`config.mk`:
```
export PLATFORM = asap7
export DESIGN_NAME = wb_burst_slave_mem_flat
export DESIGN_NICKNAME = d
export VERILOG_FILES = /design/src/rtl/wb_burst_slave_mem_if.sv /design/src/rtl/wb_burst_slave_mem.sv /design/src/flat_wrapper.sv
export SDC_FILE = /design/constraint.sdc
export NUM_CORES = 2
export LEC_CHECK = 0
export BUFFER_PORTS_ARGS = -buffer_cell BUFx2_ASAP7_75t_R
export CAP_MARGIN = 20
export CORE_MARGIN = 1
export CORE_UTILIZATION = 64
export CORNER = BC
export CTS_CLUSTER_SIZE = 12
export DETAILED_ROUTE_END_ITERATION = 8
export GPL_ROUTABILITY_DRIVEN = 0
export PLACE_DENSITY = 0.83
export SKIP_CTS_REPAIR_TIMING = 1
export SLEW_MARGIN = 20
export SYNTH_ARGS = -nofsm -noshare
export SYNTH_HDL_FRONTEND = slang
export SYNTH_SLANG_ARGS = --single-unit
```
`constraint.sdc`:
```
# times in ps, capacitances in fF
create_clock -name clk_i -period 2290 [get_ports clk_i]
set_input_delay 229 -clock clk_i [delete_from_list [all_inputs] [get_ports clk_i]]
set_output_delay 229 -clock clk_i [all_outputs]
set_load 0.5 [all_outputs]
```
`src/rtl/wb_burst_slave_mem_if.sv`:
```
// rtl/wb_burst_slave_mem_if.sv - Wishbone B4 bus bundle between the master and wb_burst_slave_mem
interface wb_burst_slave_mem_if #(
  parameter int ADDR_WIDTH = 5,
  parameter int DATA_WIDTH = 32,
  parameter int SEL_WIDTH  = DATA_WIDTH / 8
);
  logic                  cyc_i;
  logic                  stb_i;
  logic                  we_i;
  logic [ADDR_WIDTH-1:0] adr_i;
  logic [DATA_WIDTH-1:0] dat_i;
  logic [SEL_WIDTH-1:0]  sel_i;
  logic [2:0]            cti_i;
  logic [1:0]            bte_i;
  logic [DATA_WIDTH-1:0] dat_o;
  logic                  ack_o;
  logic                  err_o;
  logic [1:0]            state_o;

  modport slave (
    input  cyc_i, stb_i, we_i, adr_i, dat_i, sel_i, cti_i, bte_i,
    output dat_o, ack_o, err_o, state_o
  );

  modport master (
    output cyc_i, stb_i, we_i, adr_i, dat_i, sel_i, cti_i, bte_i,
    input  dat_o, ack_o, err_o, state_o
  );
endinterface

```
`src/rtl/wb_burst_slave_mem.sv`:
```
// rtl/wb_burst_slave_mem.sv - Wishbone B4 registered-feedback burst slave memory
// Optional beat/error statistics outputs enabled by WB_BURST_STATS_EN.
module wb_burst_slave_mem #(
  parameter int ADDR_WIDTH = 5,
  parameter int DATA_WIDTH = 32,
  parameter int SEL_WIDTH  = DATA_WIDTH / 8,
  parameter int DEPTH      = 24
) (
  input  logic clk_i,
  input  logic rst_i,
  wb_burst_slave_mem_if.slave bus
`ifdef WB_BURST_STATS_EN
  ,
  output logic [7:0] beat_cnt_o,
  output logic [7:0] err_cnt_o
`endif
);

  typedef enum logic [1:0] {
    S_IDLE    = 2'b00,
    S_CLASSIC = 2'b01,
    S_BURST   = 2'b10,
    S_ERR     = 2'b11
  } state_t;

  localparam logic [ADDR_WIDTH:0] DEPTH_W = (ADDR_WIDTH+1)'(DEPTH);

  state_t                state;
  logic [ADDR_WIDTH-1:0] cur_addr;
  logic [ADDR_WIDTH-1:0] next_addr;
  logic [ADDR_WIDTH-1:0] wrap_mask;
  logic [DATA_WIDTH-1:0] dat_q;
  logic                  ack_q;
  logic                  err_q;
  logic [DATA_WIDTH-1:0] mem [DEPTH];
  logic                  req_err;
  logic                  is_burst_cti;
  logic                  beat_done;
  logic                  wr_en;

  function automatic logic in_range(input logic [ADDR_WIDTH-1:0] a);
    return {1'b0, a} < DEPTH_W;
  endfunction

  // Linear uses an all-ones mask so the same expression covers every BTE.
  always_comb begin
    wrap_mask = '1;
    case (bus.bte_i)
      2'b01:   wrap_mask = ADDR_WIDTH'(3);
      2'b10:   wrap_mask = ADDR_WIDTH'(7);
      2'b11:   wrap_mask = ADDR_WIDTH'(15);
      default: wrap_mask = '1;
    endcase
    if (bus.cti_i == 3'b001)
      next_addr = cur_addr;
    else
      next_addr = (cur_addr & ~wrap_mask) | ((cur_addr + ADDR_WIDTH'(1)) & wrap_mask);
  end

  assign req_err      = !in_range(bus.adr_i) || (bus.cti_i inside {[3'b011:3'b110]});
  assign is_burst_cti = (bus.cti_i == 3'b001) || (bus.cti_i == 3'b010);
  assign beat_done    = bus.cyc_i && bus.stb_i && ack_q;
  assign wr_en        = beat_done && bus.we_i;

  always_ff @(posedge clk_i or posedge rst_i) begin
    if (rst_i) begin
      for (int i = 0; i < DEPTH; i++) mem[i] <= '0;
    end else if (wr_en) begin
      for (int k = 0; k < SEL_WIDTH; k++)
        if (bus.sel_i[k]) mem[cur_addr][8*k +: 8] <= bus.dat_i[8*k +: 8];
    end
  end

  always_ff @(posedge clk_i or posedge rst_i) begin
    if (rst_i) begin
      state    <= S_IDLE;
      cur_addr <= '0;
      dat_q    <= '0;
      ack_q    <= 1'b0;
      err_q    <= 1'b0;
    end else if (!bus.cyc_i) begin
      state <= S_IDLE;
      ack_q <= 1'b0;
      err_q <= 1'b0;
    end else begin
      case (state)
        S_IDLE: begin
          if (bus.stb_i) begin
            if (req_err) begin
              err_q <= 1'b1;
              state <= S_ERR;
            end else begin
              cur_addr <= bus.adr_i;
              dat_q    <= mem[bus.adr_i];
              ack_q    <= 1'b1;
              state    <= is_burst_cti ? S_BURST : S_CLASSIC;
            end
          end
        end
        S_CLASSIC: begin
          ack_q <= 1'b0;
          state <= S_IDLE;
        end
        S_BURST: begin
          if (!bus.stb_i) begin
            ack_q <= 1'b0;
          end else if (!ack_q) begin
            // Resuming after a master wait state: re-present the held address.
            ack_q <= 1'b1;
            dat_q <= mem[cur_addr];
          end else if (bus.cti_i == 3'b111) begin
            ack_q <= 1'b0;
            state <= S_IDLE;
          end else if (!in_range(next_addr)) begin
            ack_q <= 1'b0;
            err_q <= 1'b1;
            state <= S_ERR;
          end else begin
            cur_addr <= next_addr;
            dat_q    <= mem[next_addr];
          end
        end
        default: begin
          err_q <= 1'b0;
          state <= S_IDLE;
        end
      endcase
    end
  end

  assign bus.dat_o   = dat_q;
  assign bus.ack_o   = ack_q;
  assign bus.err_o   = err_q;
  assign bus.state_o = state;

`ifdef WB_BURST_STATS_EN
  logic [7:0] run_cnt;

  always_ff @(posedge clk_i or posedge rst_i) begin
    if (rst_i) begin
      run_cnt    <= '0;
      beat_cnt_o <= '0;
      err_cnt_o  <= '0;
    end else begin
      if (err_q && err_cnt_o != 8'hFF) err_cnt_o <= err_cnt_o + 8'd1;
      if (state == S_IDLE && bus.cyc_i && bus.stb_i && !req_err && is_burst_cti) begin
        run_cnt <= '0;
      end else if (state == S_BURST && beat_done) begin
        run_cnt <= run_cnt + 8'd1;
        if (bus.cti_i == 3'b111) beat_cnt_o <= run_cnt + 8'd1;
      end
    end
  end
`endif

endmodule

```
`src/flat_wrapper.sv`:
```
// flat-port wrapper written by rule: the top's interface ports become plain ports
module wb_burst_slave_mem_flat 
#(
  parameter int ADDR_WIDTH = 5,
  parameter int DATA_WIDTH = 32,
  parameter int SEL_WIDTH  = DATA_WIDTH / 8,
  parameter int DEPTH      = 24
)
  (clk_i, rst_i, bus_cyc_i, bus_stb_i, bus_we_i, bus_adr_i, bus_dat_i, bus_sel_i, bus_cti_i, bus_bte_i, bus_dat_o, bus_ack_o, bus_err_o, bus_state_o);
  wb_burst_slave_mem_if #(.ADDR_WIDTH(ADDR_WIDTH), .DATA_WIDTH(DATA_WIDTH), .SEL_WIDTH(SEL_WIDTH)) bus_i ();
  input  logic clk_i;
  input  logic rst_i;
  input wire logic [$bits(bus_i.cyc_i)-1:0] bus_cyc_i;
  input wire logic [$bits(bus_i.stb_i)-1:0] bus_stb_i;
  input wire logic [$bits(bus_i.we_i)-1:0] bus_we_i;
  input wire logic [$bits(bus_i.adr_i)-1:0] bus_adr_i;
  input wire logic [$bits(bus_i.dat_i)-1:0] bus_dat_i;
  input wire logic [$bits(bus_i.sel_i)-1:0] bus_sel_i;
  input wire logic [$bits(bus_i.cti_i)-1:0] bus_cti_i;
  input wire logic [$bits(bus_i.bte_i)-1:0] bus_bte_i;
  output wire logic [$bits(bus_i.dat_o)-1:0] bus_dat_o;
  output wire logic [$bits(bus_i.ack_o)-1:0] bus_ack_o;
  output wire logic [$bits(bus_i.err_o)-1:0] bus_err_o;
  output wire logic [$bits(bus_i.state_o)-1:0] bus_state_o;
  assign bus_i.cyc_i = bus_cyc_i;
  assign bus_i.stb_i = bus_stb_i;
  assign bus_i.we_i = bus_we_i;
  assign bus_i.adr_i = bus_adr_i;
  assign bus_i.dat_i = bus_dat_i;
  assign bus_i.sel_i = bus_sel_i;
  assign bus_i.cti_i = bus_cti_i;
  assign bus_i.bte_i = bus_bte_i;
  assign bus_dat_o = bus_i.dat_o;
  assign bus_ack_o = bus_i.ack_o;
  assign bus_err_o = bus_i.err_o;
  assign bus_state_o = bus_i.state_o;
  wb_burst_slave_mem #(.ADDR_WIDTH(ADDR_WIDTH), .DATA_WIDTH(DATA_WIDTH), .SEL_WIDTH(SEL_WIDTH), .DEPTH(DEPTH)) u_core (.clk_i(clk_i), .rst_i(rst_i), .bus(bus_i));
endmodule
```
==> reports/results.tsv <==
metric	value	unit
grt_pass1_wl	41.0	mm
routedWlPerCell	3.36	um
syn_avg_cell_area	0.119	um^2
clkTransAtPathRegs	9	ps
drt_first_pass_iters	6	
finalInstanceArea	975	um^2
ys.flop_type	DFFASRHQNx1	
r2r_setup_slack	1621	ps
crit_type	input pin to register	
slowest_stage	BUFx3	
tns	0	ps
initial_core_util	64.5	%
drive_gt1_share	24.7	%
row_count	142	
fin_skew	9.01	ps
avgViaCountPerCell	9.62	
synth_warnings	1	
crit_family	buffers and inverters	
io_pins	87	
hp-class	register to register	
place_area	948	um^2
synth_seq_cells	809	
worstPathMaxFanout	138	
synth_area_leaders	DFFASRHQNx1 32%, NAND2x1 12%, OR3x1 11%	
async_reset_ff_share	100	%
cts-root-buf	BUFx8	
syn_inst	7984	
clock_latency	86	ps
irDropWorstVdd	2.20	mV
antenna_left	0	
power_leakage	614	nW
nFillCells	7814	
seq_area_frac_synth	32.2	%
cts_sinks	809	
drcViolationCount	0	
grt_pass1_vias	69100	
slowest_delay	71	ps
totalWireLength	28.6	mm
num_antenna_cells	0	
drt-m2-wl	7.50	mm
die_x	40.6	um
post-route-period-util	32.3	%
violations	max-slew violations	
fmax	1350	MHz
grt_max_degree	152	
yosys.area.top_type	DFFASRHQNx1	
wl_m3	14.0	mm
cts_tree	built	
relSlewSlack	-2.21	%
place_hpwl	16.4	mm
port_buffers	86	
power_density	2900	nW/um^2
syn_area	953	um^2
finalMaxSlewViolations	30	
period_needed	739	ps
worstPathCellList	BUFx2, INVx1, OR3x4, BUFx3, BUFx6f, BUFx3, OR3x1, AND4x1, AND3x1, AOI211x1, OR4x1, AO21x1	
clock_path_buffers	3	
htreeDepth	3	
core-area	1480	um^2
maxCapViolations	0	
m4WireLength	6.00	mm
ys_top_cells_by_count	1266 x NAND2x1, 1174 x OR3x1, 830 x BUFx2	
critical_path.endpoint_type	register	
cp.arrival	804	ps
hold_viol	0	
setup_viol	0	
grt_usage	19.9	%
holdWs	42.2	ps
fin_total_pwr	0.00283	W
critical_path_buf_inv_count	5	
dieArea	1650	um^2
syn_to_final_growth	2.27	%
die-height	40.6	um
via_count	81800	
worst_pin_slew	327	ps
gr-total-overflow	0	
synth.distinct_cells	35	
cts_buffers	77	
nets	8196	
drt_iter0_drc	3068	
outcome	finished, violations left	
cpMostUsedCell	BUFx3	
rsz0062_at_grt	no	
yosysMostFrequentCell	NAND2x1	
yosys.area.top_type_share	32.2	%
critPathLaunchType	input pin	
worstPathRequired	2355	ps
-- worst paths after layout --
path,start,end,cells past startpoint
min reg2reg,u_core.bus.dat_o[25],u_core.bus.dat_o[25],1
min,u_core.bus.dat_o[25],u_core.bus.dat_o[25],1
max reg2reg,u_core.cur_addr[1],u_core.bus.dat_o[17],10
max in group asynchronous,rst_i,u_core.mem[318],5
min in group asynchronous,rst_i,u_core.mem[165],2
max,bus_cti_i[0],u_core.bus.dat_o[12],12
-- logic make-up (layout without fill, tap and decap cells) --
family                 count (synthesis)  after routing  share of synthesized area (%)
AO/OA/AOI/OAI                       2242           2242                           25.7
XOR/XNOR                               3              3                         0.0505
buffers and inverters               1460            819                           9.60
flip-flops                           809            809                           32.2
other                                  1            809                        0.00459
AND/OR/NAND/NOR                     3469           3469                           32.5
-- metrics by stage --
stage	worst slack, ps	utilization (%)	cells
after floorplan	497	-	8792
final	1551	65.9	8507
after global placement	1565	64.1	8413
after global routing	1594	65.9	8507
after CTS	1654	65.8	8500
after detailed placement	1574	64.1	8415
-- layout make-up --
class                   instances  area, um^2  share of cell area, %
multi-input cells            5714         555                   57.0
clock buffers                  80        24.3                   2.50
tie cells                     809        35.4                   3.63
flip-flops and latches        809         307                   31.5
repair buffers                169        16.9                   1.73
inverters                     565        24.9                   2.55
clock inverters                 5       0.919                 0.0942
well taps                     356        10.4                   1.06
-- flip-flops by register name, summed over array words and instances (netlist names) --
signal,cells
u_core.bus.err_o,1
u_core.cur_addr,5
u_core.bus.ack_o,1
u_core.bus.dat_o,32
u_core.mem,768
u_core.bus.state_o,2
-- layout by cell type, fill, tap and decap left out, drive strengths merged, types with 22 or more instances in the layout --
cell,netlist,routed
OR2,73,73
AND4,271,271
AND2,46,46
OR5,22,22
OR3,1174,1174
BUF,895,249
AND3,207,207
OR4,77,77
OA21,735,735
AO21,478,478
AOI211,43,43
AO32,36,36
OA211,756,756
NAND2,1267,1267
DFFASRHQN,809,809
NOR2,327,327
TIEHI,1,809
OA22,131,131
INV,565,569
-- layer usage --
layer / vias to the layer above / share of wire (%) / GRT usage (%)
M7: - / 0.094 / 0.167
M6: 10 / 0.21 / 0.0411
M5: 75 / 3.6 / 4.34
M4: 1080 / 21 / 7.83
M3: 9796 / 49 / 41.3
M2: 43400 / 26 / 43.8
M1: 27500 / - / -
-- where the power goes --
group	switching (W)	internal [W]
clock network	0.000221	0.000303
registers	0.0000771	0.000544
logic	0.000849	0.000830
-- worst register-to-register path: stages, from the launching register on --
cell and delay [ps]:
DFFASRHQNx1 68, OR2x4 86, AO31x2 91, BUFx6f 62
OA21x2 99, OA31x2 22, OA211x2 23, OA21x2 70
BUFx3 65, NAND2x1 45, OAI22x1 15
(Power assumes the default switching activity.)
